`config.mk`:
```
export PLATFORM = asap7
export DESIGN_NAME = id_scan_ctrl_flat
export DESIGN_NICKNAME = d
export VERILOG_FILES = /design/src/rtl/id_scan_ctrl_pkg.sv /design/src/rtl/id_scan_ctrl_if.sv /design/src/rtl/id_scan_ctrl_match_core.sv /design/src/rtl/id_scan_ctrl.sv /design/src/flat_wrapper.sv
export SDC_FILE = /design/constraint.sdc
export NUM_CORES = 1
export LEC_CHECK = 0
export BUFFER_PORTS_ARGS = -buffer_cell BUFx4_ASAP7_75t_R
export CAP_MARGIN = 20
export CORE_MARGIN = 0.75
export CORE_UTILIZATION = 58
export CORNER = BC
export DETAILED_ROUTE_END_ITERATION = 10
export GPL_TIMING_DRIVEN = 0
export PLACE_DENSITY = 0.92
export SLEW_MARGIN = 10
export SYNTH_ARGS = -nofsm -noshare
export SYNTH_HDL_FRONTEND = slang
export SYNTH_SLANG_ARGS = --single-unit
```
`constraint.sdc`:
```
# times in ps, capacitances in fF
create_clock -name clk -period 355 [get_ports clk]
set_clock_uncertainty 20 [all_clocks]
set_input_delay 53.25 -clock clk [delete_from_list [all_inputs] [get_ports clk]]
set_output_delay 53.25 -clock clk [all_outputs]
set_load 10 [all_outputs]
```
`src/rtl/id_scan_ctrl_pkg.sv`:
```
// Shared types for the identifier scanner: byte classes, matcher and controller states.
// Combinational helper only; no latency, no flow control.
package id_pkg;

  typedef enum logic [1:0] {CLS_LETTER, CLS_DIGIT, CLS_TERM, CLS_OTHER} char_cls_t;
  typedef enum logic [1:0] {S0, S1, S2} match_st_t;
  typedef enum logic {SCAN, REPORT} ctrl_st_t;

  // Terminator wins over the letter/digit ranges so any byte can serve as TERM.
  function automatic char_cls_t classify(input logic [7:0] c, input logic [7:0] term);
    if (c == term) return CLS_TERM;
    if ((c >= 8'h41 && c <= 8'h5A) || (c >= 8'h61 && c <= 8'h7A)) return CLS_LETTER;
    if (c >= 8'h30 && c <= 8'h39) return CLS_DIGIT;
    return CLS_OTHER;
  endfunction

endpackage

```
`src/rtl/id_scan_ctrl_if.sv`:
```
// Byte stream in, per-string result out; master is the environment, slave the controller.
// Valid/ready on both sides; result held by the slave until accepted.
interface id_scan_ctrl_if #(parameter int CNT_W = 8, parameter int LEN_W = 8);
  logic             in_valid;
  logic             in_ready;
  logic [7:0]       in_char;
  logic             res_valid;
  logic             res_ready;
  logic [CNT_W-1:0] res_count;
  logic [LEN_W-1:0] res_maxlen;
  logic             res_ovf;

  modport master (output in_valid, in_char, res_ready,
                  input  in_ready, res_valid, res_count, res_maxlen, res_ovf);
  modport slave  (input  in_valid, in_char, res_ready,
                  output in_ready, res_valid, res_count, res_maxlen, res_ovf);
endinterface

```
`src/rtl/id_scan_ctrl_match_core.sv`:
```
// Letter->digit matcher and saturating token length; next values are combinational from state/class.
// Registers advance one step per asserted step; clear dominates; no backpressure of its own.
module id_match_core
  import id_pkg::*;
#(
  parameter int LEN_W = 8
) (
  input  logic             clk,
  input  logic             rst_n,
  input  logic             step,
  input  logic             clear,
  input  char_cls_t        cls,
  output match_st_t        state,
  output match_st_t        next_state,
  output logic [LEN_W-1:0] len_next,
  output logic             sat
);

  logic [LEN_W-1:0] len;
  logic             grow;

  always_comb begin
    next_state = S0;
    grow       = 1'b0;
    len_next   = '0;
    case (cls)
      CLS_LETTER: begin
        next_state = S1;
        if (state == S1) grow = 1'b1;
        else             len_next = LEN_W'(1);
      end
      CLS_DIGIT: begin
        if (state != S0) begin
          next_state = S2;
          grow       = 1'b1;
        end
      end
      default: ;
    endcase
    sat = grow && (len == '1);
    if (grow) len_next = sat ? len : len + LEN_W'(1);
  end

  always_ff @(posedge clk or negedge rst_n) begin
    if (!rst_n) begin
      state <= S0;
      len   <= '0;
    end else if (clear) begin
      state <= S0;
      len   <= '0;
    end else if (step) begin
      state <= next_state;
      len   <= len_next;
    end
  end

endmodule

```
`src/rtl/id_scan_ctrl.sv`:
```
// Counts identifiers per TERM-delimited string and reports count/longest/overflow.
// Result 1 cycle after TERM; input stalls (in_ready=0) while a result waits for res_ready.
module id_scan_ctrl
  import id_pkg::*;
#(
  parameter int         CNT_W = 8,
  parameter int         LEN_W = 8,
  parameter logic [7:0] TERM  = 8'h00
) (
  input logic         clk,
  input logic         rst_n,
  id_scan_ctrl_if.slave bus
);

  ctrl_st_t         ctrl, ctrl_nx;
  char_cls_t        cls;
  match_st_t        m_state, m_next;
  logic [LEN_W-1:0] len_next;
  logic             len_sat;
  logic             fire, step, is_term, cnt_inc, ovf_nx;
  logic [CNT_W-1:0] count, res_count;
  logic [LEN_W-1:0] maxlen, res_maxlen;
  logic             ovf, res_ovf;

  assign cls     = classify(bus.in_char, TERM);
  assign is_term = (cls == CLS_TERM);
  assign fire    = bus.in_valid && (ctrl == SCAN);
  assign step    = fire && !is_term;
  assign cnt_inc = step && (m_state == S1) && (m_next == S2);
  assign ovf_nx  = ovf || len_sat || (cnt_inc && (count == '1));

  id_match_core #(.LEN_W(LEN_W)) u_core (
    .clk        (clk),
    .rst_n      (rst_n),
    .step       (step),
    .clear      (fire && is_term),
    .cls        (cls),
    .state      (m_state),
    .next_state (m_next),
    .len_next   (len_next),
    .sat        (len_sat)
  );

  always_ff @(posedge clk or negedge rst_n) begin
    if (!rst_n) ctrl <= SCAN;
    else        ctrl <= ctrl_nx;
  end

  always_comb begin
    ctrl_nx = ctrl;
    case (ctrl)
      SCAN:    if (fire && is_term) ctrl_nx = REPORT;
      REPORT:  if (bus.res_ready)   ctrl_nx = SCAN;
      default: ctrl_nx = SCAN;
    endcase
  end

  // Handshake outputs come straight from the state register: no input-to-output paths.
  assign bus.in_ready   = (ctrl == SCAN);
  assign bus.res_valid  = (ctrl == REPORT);
  assign bus.res_count  = res_count;
  assign bus.res_maxlen = res_maxlen;
  assign bus.res_ovf    = res_ovf;

  always_ff @(posedge clk or negedge rst_n) begin
    if (!rst_n) begin
      count      <= '0;
      maxlen     <= '0;
      ovf        <= 1'b0;
      res_count  <= '0;
      res_maxlen <= '0;
      res_ovf    <= 1'b0;
    end else if (fire && is_term) begin
      res_count  <= count;
      res_maxlen <= maxlen;
      res_ovf    <= ovf;
      count      <= '0;
      maxlen     <= '0;
      ovf        <= 1'b0;
    end else if (step) begin
      if (cnt_inc && (count != '1)) count <= count + CNT_W'(1);
      if ((m_next == S2) && (len_next > maxlen)) maxlen <= len_next;
      ovf <= ovf_nx;
    end
  end

endmodule

```
`src/flat_wrapper.sv`:
```
// flat-port wrapper written by rule: the top's interface ports become plain ports
module id_scan_ctrl_flat import id_pkg::*;
#(
  parameter int         CNT_W = 8,
  parameter int         LEN_W = 8,
  parameter logic [7:0] TERM  = 8'h00
)
  (clk, rst_n, bus_in_valid, bus_in_char, bus_res_ready, bus_in_ready, bus_res_valid, bus_res_count, bus_res_maxlen, bus_res_ovf);
  id_scan_ctrl_if #(.CNT_W(CNT_W), .LEN_W(LEN_W)) bus_i ();
  input logic clk;
  input logic rst_n;
  input wire logic [$bits(bus_i.in_valid)-1:0] bus_in_valid;
  input wire logic [$bits(bus_i.in_char)-1:0] bus_in_char;
  input wire logic [$bits(bus_i.res_ready)-1:0] bus_res_ready;
  output wire logic [$bits(bus_i.in_ready)-1:0] bus_in_ready;
  output wire logic [$bits(bus_i.res_valid)-1:0] bus_res_valid;
  output wire logic [$bits(bus_i.res_count)-1:0] bus_res_count;
  output wire logic [$bits(bus_i.res_maxlen)-1:0] bus_res_maxlen;
  output wire logic [$bits(bus_i.res_ovf)-1:0] bus_res_ovf;
  assign bus_i.in_valid = bus_in_valid;
  assign bus_i.in_char = bus_in_char;
  assign bus_i.res_ready = bus_res_ready;
  assign bus_in_ready = bus_i.in_ready;
  assign bus_res_valid = bus_i.res_valid;
  assign bus_res_count = bus_i.res_count;
  assign bus_res_maxlen = bus_i.res_maxlen;
  assign bus_res_ovf = bus_i.res_ovf;
  id_scan_ctrl #(.CNT_W(CNT_W), .LEN_W(LEN_W), .TERM(TERM)) u_core (.clk(clk), .rst_n(rst_n), .bus(bus_i));
endmodule
```
==> results of run 1 <==
-- layer usage --
layer | share of wire, % | up-vias | wire, um
M1 | - | 1135 | -
M2 | 35 | 1680 | 268
M3 | 54 | 177 | 410
M4 | 8.4 | 24 | 64
M5 | 2.1 | 0 | 16
M6 | 0 | 0 | 0
M7 | 0 | - | 0
-- metrics by stage --
stage	instances	setup TNS, ps	utilization [%]	setup WS (ps)	hold slack [ps]
CTS	433	0	69.1	4.97	3.79
detailed placement	425	-56.0	68.1	-7.58	21.9
global placement	425	-44.1	68.1	-5.75	20.9
global route	438	0	69.8	5.93	1.00
finish	438	0	69.8	14.1	2.49
floorplan	333	0	-	27.1	16.3
-- layout make-up --
type | instances | area, sq um | share of cell area (%)
timing repair buffer | 36 | 3.57 | 7.26
tie | 45 | 1.97 | 4.00
tap | 62 | 1.81 | 3.68
inverter | 30 | 1.31 | 2.67
sequential | 45 | 17.1 | 34.7
clock inverter | 1 | 0.0729 | 0.148
multi-input combinational | 196 | 21.0 | 42.8
buffer | 17 | 1.76 | 3.59
clock buffer | 6 | 0.598 | 1.22
-- logic make-up after synthesis --
group	share of synthesized area, %
AO/OA/AOI/OAI	26.5
flip-flops	41.4
AND/OR/NAND/NOR	22.3
adder cells (fa/ha/maj)	0.318
other	0.106
XOR/XNOR	1.95
buffers and inverters	7.46
-- state kept, by name (all words and copies together) (netlist names) --
| register | count |
|---|---|
| u_core.u_core.len | 8 |
| u_core.maxlen | 8 |
| u_core.bus.res_count | 8 |
| u_core.bus.res_valid | 1 |
| u_core.bus.res_maxlen | 8 |
| u_core.ovf | 1 |
| u_core.u_core.state | 2 |
| u_core.count | 8 |
| u_core.bus.res_ovf | 1 |
-- repair_timing --
item                       in CTS  in global routing
gates resized for setup         0                  0
hold buffers                    1                  0
hold endpoints to repair        1                  0
setup buffers                   0                  5
setup endpoints to repair       0                  8
-- placed cells by master (no fill, tap or decap), types with 8 or more instances in the layout --
cell type | Yosys | layout
DFFASRHQNx1_ASAP7_75t_R | 45 | 45
TIEHIx1_ASAP7_75t_R | 1 | 45
INVx1_ASAP7_75t_R | 30 | 30
BUFx4_ASAP7_75t_R | 0 | 30
NAND2x1_ASAP7_75t_R | 25 | 25
OA21x2_ASAP7_75t_R | 21 | 21
AO21x1_ASAP7_75t_R | 17 | 17
AOI21x1_ASAP7_75t_R | 16 | 16
BUFx2_ASAP7_75t_R | 9 | 15
OAI21x1_ASAP7_75t_R | 13 | 13
NOR2x1_ASAP7_75t_R | 12 | 12
OR3x1_ASAP7_75t_R | 12 | 12
AND3x1_ASAP7_75t_R | 12 | 12
AND2x2_ASAP7_75t_R | 10 | 10
AOI211x1_ASAP7_75t_R | 8 | 8
-- worst register-to-register path: stages, from the launching register on --
cell and delay, ps:
DFFASRHQNx1_ASAP7_75t_R 60, OR5x1_ASAP7_75t_R 36, BUFx3_ASAP7_75t_R 22, OR4x1_ASAP7_75t_R 37, AND3x1_ASAP7_75t_R 16, AO221x1_ASAP7_75t_R 22, AND5x1_ASAP7_75t_R 22, AO32x1_ASAP7_75t_R 26
BUFx6f_ASAP7_75t_R 17, AO21x2_ASAP7_75t_R 22, BUFx6f_ASAP7_75t_R 17, AOI21x1_ASAP7_75t_R 11
-- power breakdown --
group	total, W	switching [W]	internal, W	leakage (nW)
sequential	0.000168	0.0000130	0.000155	5.09
combinational	0.000108	0.0000616	0.0000461	22.5
clock	0.000103	0.0000626	0.0000400	0.495
-- path summary, 6_finish.rpt --
check                                     start                      end  slack, ps  cells past startpoint
max                        u_core.u_core.len[1]         u_core.maxlen[7]         14                     11
min                                       rst_n  u_core.bus.res_count[6]          2                      1
max reg2reg                u_core.u_core.len[1]         u_core.maxlen[7]         14                     11
max in group asynchronous                 rst_n         u_core.maxlen[5]        291                      1
min reg2reg                          u_core.ovf               u_core.ovf         22                      1
min in group clk                  bus_res_ready     u_core.bus.res_valid         10                      3
==> summary.txt, run 1 <==
Finish
  – Count of inserted antenna diode cells: 0
  – Filler cell count: 358
  – Post-layout instance area: 49.2 sq um
  – Count of nets after finishing: 388
  – Synthesis-to-finish area growth: 19.3%
  – Proportion of layout cells with a drive suffix above 1: 30.1%

Setup path
  – Worst path required time: 363 ps
  – Category of cells accounting for the largest share of critical-path delay: simple AND/OR/NAND/NOR gates
  – Critical Path Slowest Stage Cell: DFFASRHQNx1_ASAP7_75t_R
  – Maximum fanout along the worst path: 10
  – Worst Setup End Kind: flip-flop
  – Largest stage delay, worst path: 60 ps
  – Cell-by-cell listing of the critical path: OR5x1, BUFx3, OR4x1, AND3x1, AO221x1, AND5x1, AO32x1, BUFx6f, AO21x2, BUFx6f, AOI21x1
  – Worst path most repeated cell: BUFx6f_ASAP7_75t_R
  – Critical path class: flip-flop to flip-flop
  – Critical Path AT: 349 ps
  – Buffers and inverters on the worst path: 3
  – Launching element type of the critical path: flip-flop

Power
  – Overall power of the completed layout: 0.000378 W
  – LEAKAGE: 28.0 nW
  – Power density of the placed cells: 7690 nW/um^2
  – Worst VDD drop: 0.00230 V

Flow run
  – Max-cap check violation count: 0

GRT
  – Vias in the first global route: 2773
  – Routing usage on M4: 2.40%
  – Global routing usage on M3: 21.5%
  – Pin count of the biggest net entering global routing: 46
  – Global-route wire length before repair: 1.24 mm
  – Grt total ovfl: 0
  – M2 Track Usage GR: 20.9%
  – Total track usage: 9.67%
  – Most used routing layer: M3

Synth
  – Dominant cell type by area after synthesis: DFFASRHQNx1_ASAP7_75t_R
  – Primary FF master, synth: DFFASRHQNx1_ASAP7_75t_R
  – Post-synthesis async set-or-reset flop share: 100%
  – Cell types with the highest counts after synthesis: DFFASRHQNx1_ASAP7_75t_R (45), INVx1_ASAP7_75t_R (30), NAND2x1_ASAP7_75t_R (25), OA21x2_ASAP7_75t_R (21), AO21x1_ASAP7_75t_R (17)
  – Most common cell in the synthesized netlist: DFFASRHQNx1_ASAP7_75t_R
  – Top cells by area, synth: DFFASRHQNx1_ASAP7_75t_R (41%), NAND2x1_ASAP7_75t_R (5.3%), OA21x2_ASAP7_75t_R (5.2%)
  – Yosys warning count: 1
  – Share of Yosys cell area claimed by the top area cell type: 41.4%
  – Register bit total from synthesis: 45
  – Mapped Avg Cell Area: 0.143 sq um
  – Number of distinct standard cells referenced by the synthesized netlist: 37
  – Sequential element share of the synthesized area: 41.4%
  – Count of mapped cells out of synthesis: 289
  – Combined area of all synthesized cells: 41.2 sq um

Clocking
  – CTS buffer count: 5
  – Clock tree from TritonCTS: done
  – Reg clk slew, reported paths: 30 ps
  – Root Buffer: BUFx2_ASAP7_75t_R
  – Clock latency at the later pin of the worst-skew pair: 41 ps
  – Clock tree buffer depth: 2
  – H-tree depth: 2
  – Sink Count: 45

Timing
  – Max-slew headroom at the worst pin: 75.1%
  – Maximum achievable frequency: 2.93 GHz
  – Slew at the pin with the worst max-slew slack: 79.8 ps
  – Time the final worst path needs with I/O delays and setup: 341 ps
  – Total setup violations reported at the end of the flow: 0
  – Final hold violations: 0
  – Unrepaired setup endpoints after global routing: no
  – Final slew viol count: 0
  – Final Cycle Share: 96.0%

Die
  – Total I/O pin count: 31
  – Die Ht: 9.93 um
  – Area of the placeable core: 70.5 sq um
  – Initial core utilization: 58.5%
  – Floorplan die area: 98.6 sq um
  – Number of core rows: 31
  – Die width: 9.93 um

Place
  – Post-detailed-placement cell area: 48.0 sq um
  – Hpwl dp: 569 um
  – Count of buffers from port buffering: 30
  – Weighted congestion at the end of routability-driven global placement: 0.540

Route
  – Remaining routing DRC violations: 0
  – Number of vias in the routed layout: 3016
  – Final WL: 758 um
  – Number of DRC markers after the initial detailed-route iteration: 85
  – Post-detailed-route count of antenna-violating nets: 0
  – Via density per instance: 6.89
  – Final routed wire length divided by cell count: 1.73 um
  – Initial DRT Pass Iterations: 2

Hold path
  – Type of the most critical hold path: input port to asynchronous set/reset pin

Run status
  – Run status: complete, no violations
Power figures use the tool's default switching activity.
==> inputs of run 2 (changes only) <==
--- a/config.mk
+++ b/config.mk
@@ -10,6 +10,8 @@
 export CORE_MARGIN = 0.75
 export CORE_UTILIZATION = 58
 export CORNER = BC
+export CTS_BUF_LIST = BUFx16f_ASAP7_75t_R
+export CTS_CLUSTER_SIZE = 28
 export DETAILED_ROUTE_END_ITERATION = 10
 export GPL_TIMING_DRIVEN = 0
 export PLACE_DENSITY = 0.92
==> run 2 against run 1 <==
Net effect:
- final cell count shrank 0.23%
- sequential share of layout area decreased by 0.69 points
- highest routed layer unchanged
- setup slack better by 2.4 ps
- first-iteration DRC count is 31% lower
- combinational power about the same
- critical endpoint unchanged
==> summary.txt, run 2 (synthesis gave the netlist of run 1 again) <==
Setup path
  – FF-to-FF setup slack: 17 ps
  – Launch point of the worst reg-to-reg path: u_core.u_core.len[1]
  – Maximum fanout along the worst path: 10
  – Critical path destination: u_core.maxlen[7]
  – Cell-by-cell listing of the critical path: OR5x1, BUFx3, OR4x1, AND3x1, AO221x1, AND5x1, AO32x1, BUFx6f, AO21x2, BUFx6f, AOI21x1
  – Worst path required time: 352 ps
  – Largest stage delay, worst path: 56 ps
  – Launching element type of the critical path: flip-flop
  – Total number of cells along the worst setup path: 11
  – Worst reg-to-reg path cell count: 11
  – Start point of the critical path: u_core.u_core.len[1]
  – Critical Path AT: 336 ps
  – Category of cells accounting for the largest share of critical-path delay: simple AND/OR/NAND/NOR gates
  – Critical Path Slowest Stage Cell: DFFASRHQNx1_ASAP7_75t_R
  – Critical path class: flip-flop to flip-flop
  – Worst Setup End Kind: flip-flop
  – Reg2Reg Capture Point: u_core.maxlen[7]
  – Buffers and inverters on the worst path: 3
  – Worst path most repeated cell: BUFx6f_ASAP7_75t_R

Clocking
  – Root Buffer: BUFx16f_ASAP7_75t_R
  – CTS buffer count: 5
  – Clock latency at the later pin of the worst-skew pair: 32 ps
  – Sink Count: 45
  – Reg clk slew, reported paths: 9 ps
  – Clock tree buffer depth: 2
  – Clock tree from TritonCTS: done
  – H-tree depth: 2

Timing
  – Final slew viol count: 0
  – Time the final worst path needs with I/O delays and setup: 338 ps
  – Maximum achievable frequency: 2.95 GHz
  – Final Cycle Share: 95.3%
  – Final hold violations: 0
  – Slew at the pin with the worst max-slew slack: 87.8 ps
  – Total setup violations reported at the end of the flow: 0
  – Unrepaired setup endpoints after global routing: no
  – Max-slew headroom at the worst pin: 72.6%

Die
  – Floorplan die area: 98.6 sq um
  – Die Ht: 9.93 um
  – Area of the placeable core: 70.5 sq um
  – Total I/O pin count: 31
  – Number of core rows: 31
  – Initial core utilization: 58.5%
  – Die width: 9.93 um

GRT
  – Grt total ovfl: 0
  – Vias in the first global route: 2772
  – Total track usage: 9.97%
  – Global-route wire length before repair: 1.28 mm
  – Pin count of the biggest net entering global routing: 46

Route
  – Remaining routing DRC violations: 0
  – Via density per instance: 6.88
  – Number of vias in the routed layout: 3008
  – Highest routing layer actually used: M5
  – Number of DRC markers after the initial detailed-route iteration: 59
  – Post-detailed-route count of antenna-violating nets: 0
  – Post-route M2 wirelength: 275 um
  – Final routed wire length divided by cell count: 1.81 um
  – Total length of routed M4 wires: 62 um
  – Final WL: 789 um
  – M3 wire length: 435 um
  – Initial DRT Pass Iterations: 3

Place
  – Count of buffers from port buffering: 30
  – Hpwl dp: 569 um
  – Post-detailed-placement cell area: 48.0 sq um
  – Weighted congestion at the end of routability-driven global placement: 0.540

Power
  – Power density of the placed cells: 9630 nW/um^2
  – Worst VDD drop: 0.00327 V
  – LEAKAGE: 29.2 nW
  – Overall power of the completed layout: 0.000483 W

Flow run
  – Max-cap check violation count: 0

Run status
  – Run status: complete, no violations

Hold path
  – Type of the most critical hold path: input port to flip-flop

Finish
  – Leading cell types in the layout, fill and taps excluded: DFFASRHQNx1_ASAP7_75t_R (45), TIEHIx1_ASAP7_75t_R (45), INVx1_ASAP7_75t_R (30), BUFx4_ASAP7_75t_R (30), NAND2x1_ASAP7_75t_R (25)
  – Final standard cell utilization of the core: 71.2%
  – Count of nets after finishing: 387
  – Synthesis-to-finish area growth: 21.8%
  – Count of inserted antenna diode cells: 0
  – Post-layout instance area: 50.2 sq um
  – Proportion of layout cells with a drive suffix above 1: 29.9%
[run 2: cell types whose count changed in the layout (fill, tap and decap cells not counted)]
| cell | before | now |
|---|---|---|
| BUFx2_ASAP7_75t_R | 15 | 9 |
| BUFx16f_ASAP7_75t_R | 0 | 5 |
| BUFx12_ASAP7_75t_R | 1 | 0 |
| INVx2_ASAP7_75t_R | 0 | 1 |
[run 2: area by class of cell]
class                      count  area (sq um)
multi-input combinational    196          21.0
clock buffer                   5          1.60
buffer                        17          1.76
fill                         345          20.3
inverter                      30          1.31
tie                           45          1.97
timing repair buffer          35          3.50
sequential                    45          17.1
tap                           62          1.81
clock inverter                 2         0.131
[run 2: timing repair]
action / 4_1_cts / 5_1_grt
hold buffers: 0 / 0
setup endpoints to repair: 0 / 8
setup buffers: 0 / 5
gates resized for setup: 0 / 0
[run 2: layer usage]
layer	GRT usage, %	up-vias
M4	2.11	25
M5	1.86	0
M6	0	0
M3	22.7	172
M2	21.4	1678
M1	-	1133
M7	0	-
[run 2: how the worst min path moves through the flow]
stage | cells after the start | to | slack, ps | startpoint
2_1_floorplan | 0 | u_core.bus.res_count[0] | 16 | rst_n
3_3_place_gp | 1 | u_core.ovf | 21 | u_core.ovf
3_5_place_dp | 1 | u_core.ovf | 22 | u_core.ovf
4_1_cts | 2 | u_core.bus.res_valid | 12 | bus_res_ready
5_1_grt | 2 | u_core.bus.res_valid | 11 | bus_res_ready
6_report | 2 | u_core.bus.res_valid | 12 | bus_res_ready
[run 2: worst reg2reg max path, delay by kind of cell, from the launching register on]
family / cells / stage delay [ps]
compound gates: 4 / 80
simple gates: 4 / 111
buf+inv: 3 / 57
flops: 1 / 56
[run 2: stage by stage]
| stage | worst slack [ps] | instances | hold WS (ps) | setup TNS (ps) |
|---|---|---|---|---|
| 6_report | 16.6 | 437 | 12.3 | 0 |
| 5_1_grt | 9.14 | 437 | 11.1 | 0 |
| 4_1_cts | 8.54 | 432 | 12.1 | 0 |
| 3_5_place_dp | -7.58 | 425 | 21.9 | -56.0 |
| 3_3_place_gp | -5.75 | 425 | 20.9 | -44.1 |
| 2_1_floorplan | 27.1 | 333 | 16.3 | 0 |
[run 2: report_power, final]
part | total [W] | switching (W) | leakage, nW | internal (W)
registers | 0.000170 | 0.0000131 | 5.09 | 0.000157
clock network | 0.000205 | 0.0000747 | 1.71 | 0.000131
logic | 0.000108 | 0.0000618 | 22.4 | 0.0000460
total | 0.000483 | 0.000150 | 29.2 | 0.000334
==> inputs of run 3 (changes only) <==
--- a/config.mk
+++ b/config.mk
@@ -13,7 +13,7 @@
 export CTS_BUF_LIST = BUFx16f_ASAP7_75t_R
 export CTS_CLUSTER_SIZE = 28
 export DETAILED_ROUTE_END_ITERATION = 10
-export GPL_TIMING_DRIVEN = 0
+export GPL_TIMING_DRIVEN = 1
 export PLACE_DENSITY = 0.92
 export SLEW_MARGIN = 10
 export SYNTH_ARGS = -nofsm -noshare
==> run 3 against run 2 <==
Net effect:
- power up 0.69%
- setup slack gained 12 ps
- sequential share of layout area rose by 0.86 points
- non-clock buffer count shrank 12
==> summary.txt, run 3 (synthesis gave the netlist of run 1 again) <==
Setup path
  – Maximum fanout along the worst path: 10
  – Worst Setup End Kind: flip-flop
  – Launching element type of the critical path: flip-flop
  – Critical path class: flip-flop to flip-flop
  – Worst path required time: 352 ps
  – Critical Path AT: 324 ps

Timing
  – Final-layout setup total negative slack: 0 ps
  – Final hold slack: 12.1 ps
  – Slew at the pin with the worst max-slew slack: 98.7 ps
  – Final Cycle Share: 92.0%
  – Total setup violations reported at the end of the flow: 0
  – Max-slew headroom at the worst pin: 69.1%
  – Final hold violations: 0
  – Time the final worst path needs with I/O delays and setup: 326 ps
  – Final slew viol count: 0
  – Maximum achievable frequency: 3.06 GHz
  – Unrepaired setup endpoints after global routing: no

Clocking
  – Reg clk slew, reported paths: 9 ps
  – Hold-fix buffer count after cts: 0
  – Clock latency at the later pin of the worst-skew pair: 32 ps
  – Root Buffer: BUFx16f_ASAP7_75t_R
  – CTS buffer count: 5
  – Quantity of gates resized following cts: 0
  – H-tree depth: 2
  – Clock tree from TritonCTS: done
  – Post-CTS setup-driven buffer insertion count: 0
  – Sink Count: 45
  – Clock tree buffer depth: 2

GRT
  – Global-route wire length before repair: 1.23 mm
  – Grt total ovfl: 0
  – Total track usage: 9.65%
  – Pin count of the biggest net entering global routing: 46
  – Vias in the first global route: 2720

Die
  – Die width: 9.93 um
  – Die Ht: 9.93 um
  – Number of core rows: 31
  – Area of the placeable core: 70.5 sq um
  – Floorplan die area: 98.6 sq um
  – Total I/O pin count: 31
  – Initial core utilization: 58.5%

Route
  – Number of DRC markers after the initial detailed-route iteration: 70
  – Number of vias in the routed layout: 2908
  – Final WL: 754 um
  – Final routed wire length divided by cell count: 1.77 um
  – Remaining routing DRC violations: 0
  – Post-detailed-route count of antenna-violating nets: 0
  – Initial DRT Pass Iterations: 4
  – Via density per instance: 6.83

Place
  – Count of buffers from port buffering: 30
  – Hpwl dp: 556 um
  – Weighted congestion at the end of routability-driven global placement: 0.533

Finish
  – Synthesis-to-finish area growth: 18.7%
  – Count of nets after finishing: 375
  – Count of inserted antenna diode cells: 0
  – Filler cell count: 306
  – Proportion of layout cells with a drive suffix above 1: 27.7%
  – Leading cell types in the layout, fill and taps excluded: DFFASRHQNx1_ASAP7_75t_R (45), TIEHIx1_ASAP7_75t_R (45), INVx1_ASAP7_75t_R (30), BUFx4_ASAP7_75t_R (30), NAND2x1_ASAP7_75t_R (25)

Power
  – Worst VDD drop: 0.00322 V
  – Sw power: 0.000153 W
  – Power density of the placed cells: 9940 nW/um^2
  – Portion of total power attributed to the clock network: 43.3%
  – LEAKAGE: 27.3 nW
  – Overall power of the completed layout: 0.000487 W
  – Combinational Power Share: 21.8%
  – Flop pwr share: 34.9%
  – Switching portion of total power: 31.4%
  – Internal Dissipation: 0.000334 W

Hold path
  – Type of the most critical hold path: input port to asynchronous set/reset pin

Run status
  – Run status: complete, no violations

Flow run
  – Max-cap check violation count: 0
## run 3: changes by cell type in the layout (fill, tap and decap cells not counted)
cell and delta:
INVx4_ASAP7_75t_R +1, BUFx6f_ASAP7_75t_R -7, BUFx2_ASAP7_75t_R -9, BUFx3_ASAP7_75t_R +4
## run 3: path summary, 6_finish.rpt
kind / from / end / slack (ps) / depth (start not counted)
setup / recovery: u_core.u_core.len[2] / u_core.maxlen[6] / 29 / 9
hold / removal: rst_n / u_core.u_core.state[0] / 12 / 1
max in group asynchronous: rst_n / u_core.maxlen[0] / 274 / 1
min in group clk: bus_res_ready / u_core.bus.res_valid / 12 / 2
setup reg to reg: u_core.u_core.len[2] / u_core.maxlen[6] / 29 / 9
hold reg to reg: u_core.ovf / u_core.ovf / 22 / 1
## run 3: layout make-up
class	instances	area [sq um]	share of cell area [%]
multi-input cells	196	21.0	43.0
well taps	62	1.81	3.69
repair buffers	40	3.94	8.04
clock inverters	3	0.219	0.447
flip-flops and latches	45	17.1	34.9
inverters	30	1.31	2.68
clock buffers	5	1.60	3.28
tie cells	45	1.97	4.02
## run 3: power groups by stage
stage               sequential (W)  clock [W]  combinational (W)
floorplan                 0.000171          0          0.0000821
global placement          0.000172          0           0.000104
detailed placement        0.000172          0           0.000105
CTS                       0.000170   0.000211           0.000106
global route              0.000171   0.000217           0.000110
finish                    0.000170   0.000211           0.000106
## run 3: per-stage QoR
step / worst slack, ps / utilization (%) / cells / instance area (sq um)
6_report: 28.5 / 69.4 / 426 / 48.9
4_1_cts: 30.9 / 69.4 / 426 / 48.9
5_1_grt: 19.8 / 69.4 / 426 / 48.9
2_1_floorplan: 27.1 / - / 333 / 43.1
3_5_place_dp: 28.1 / 66.8 / 418 / 47.1
3_3_place_gp: 32.5 / 66.8 / 418 / 47.1
## run 3: worst max-delay path, cell delays in order (launching register included)
cell and delay [ps]:
DFFASRHQNx1_ASAP7_75t_R 52, OR5x1_ASAP7_75t_R 63, XOR2x2_ASAP7_75t_R 38, OR2x2_ASAP7_75t_R 17, AO21x1_ASAP7_75t_R 16, AND5x1_ASAP7_75t_R 31
AO32x1_ASAP7_75t_R 23, BUFx3_ASAP7_75t_R 23, AOI211x1_ASAP7_75t_R 12, AOI21x1_ASAP7_75t_R 12
## run 3: layer usage
layer | part of all wire (%) | routed length (um) | up-vias | GRT usage [%]
M1 | - | - | 1110 | -
M2 | 33 | 250 | 1569 | 20.0
M3 | 55 | 412 | 196 | 21.4
M4 | 9.2 | 69 | 33 | 2.52
M5 | 2.9 | 22 | 0 | 2.81
M6 | 0 | 0 | 0 | 0
M7 | 0 | 0 | - | 0
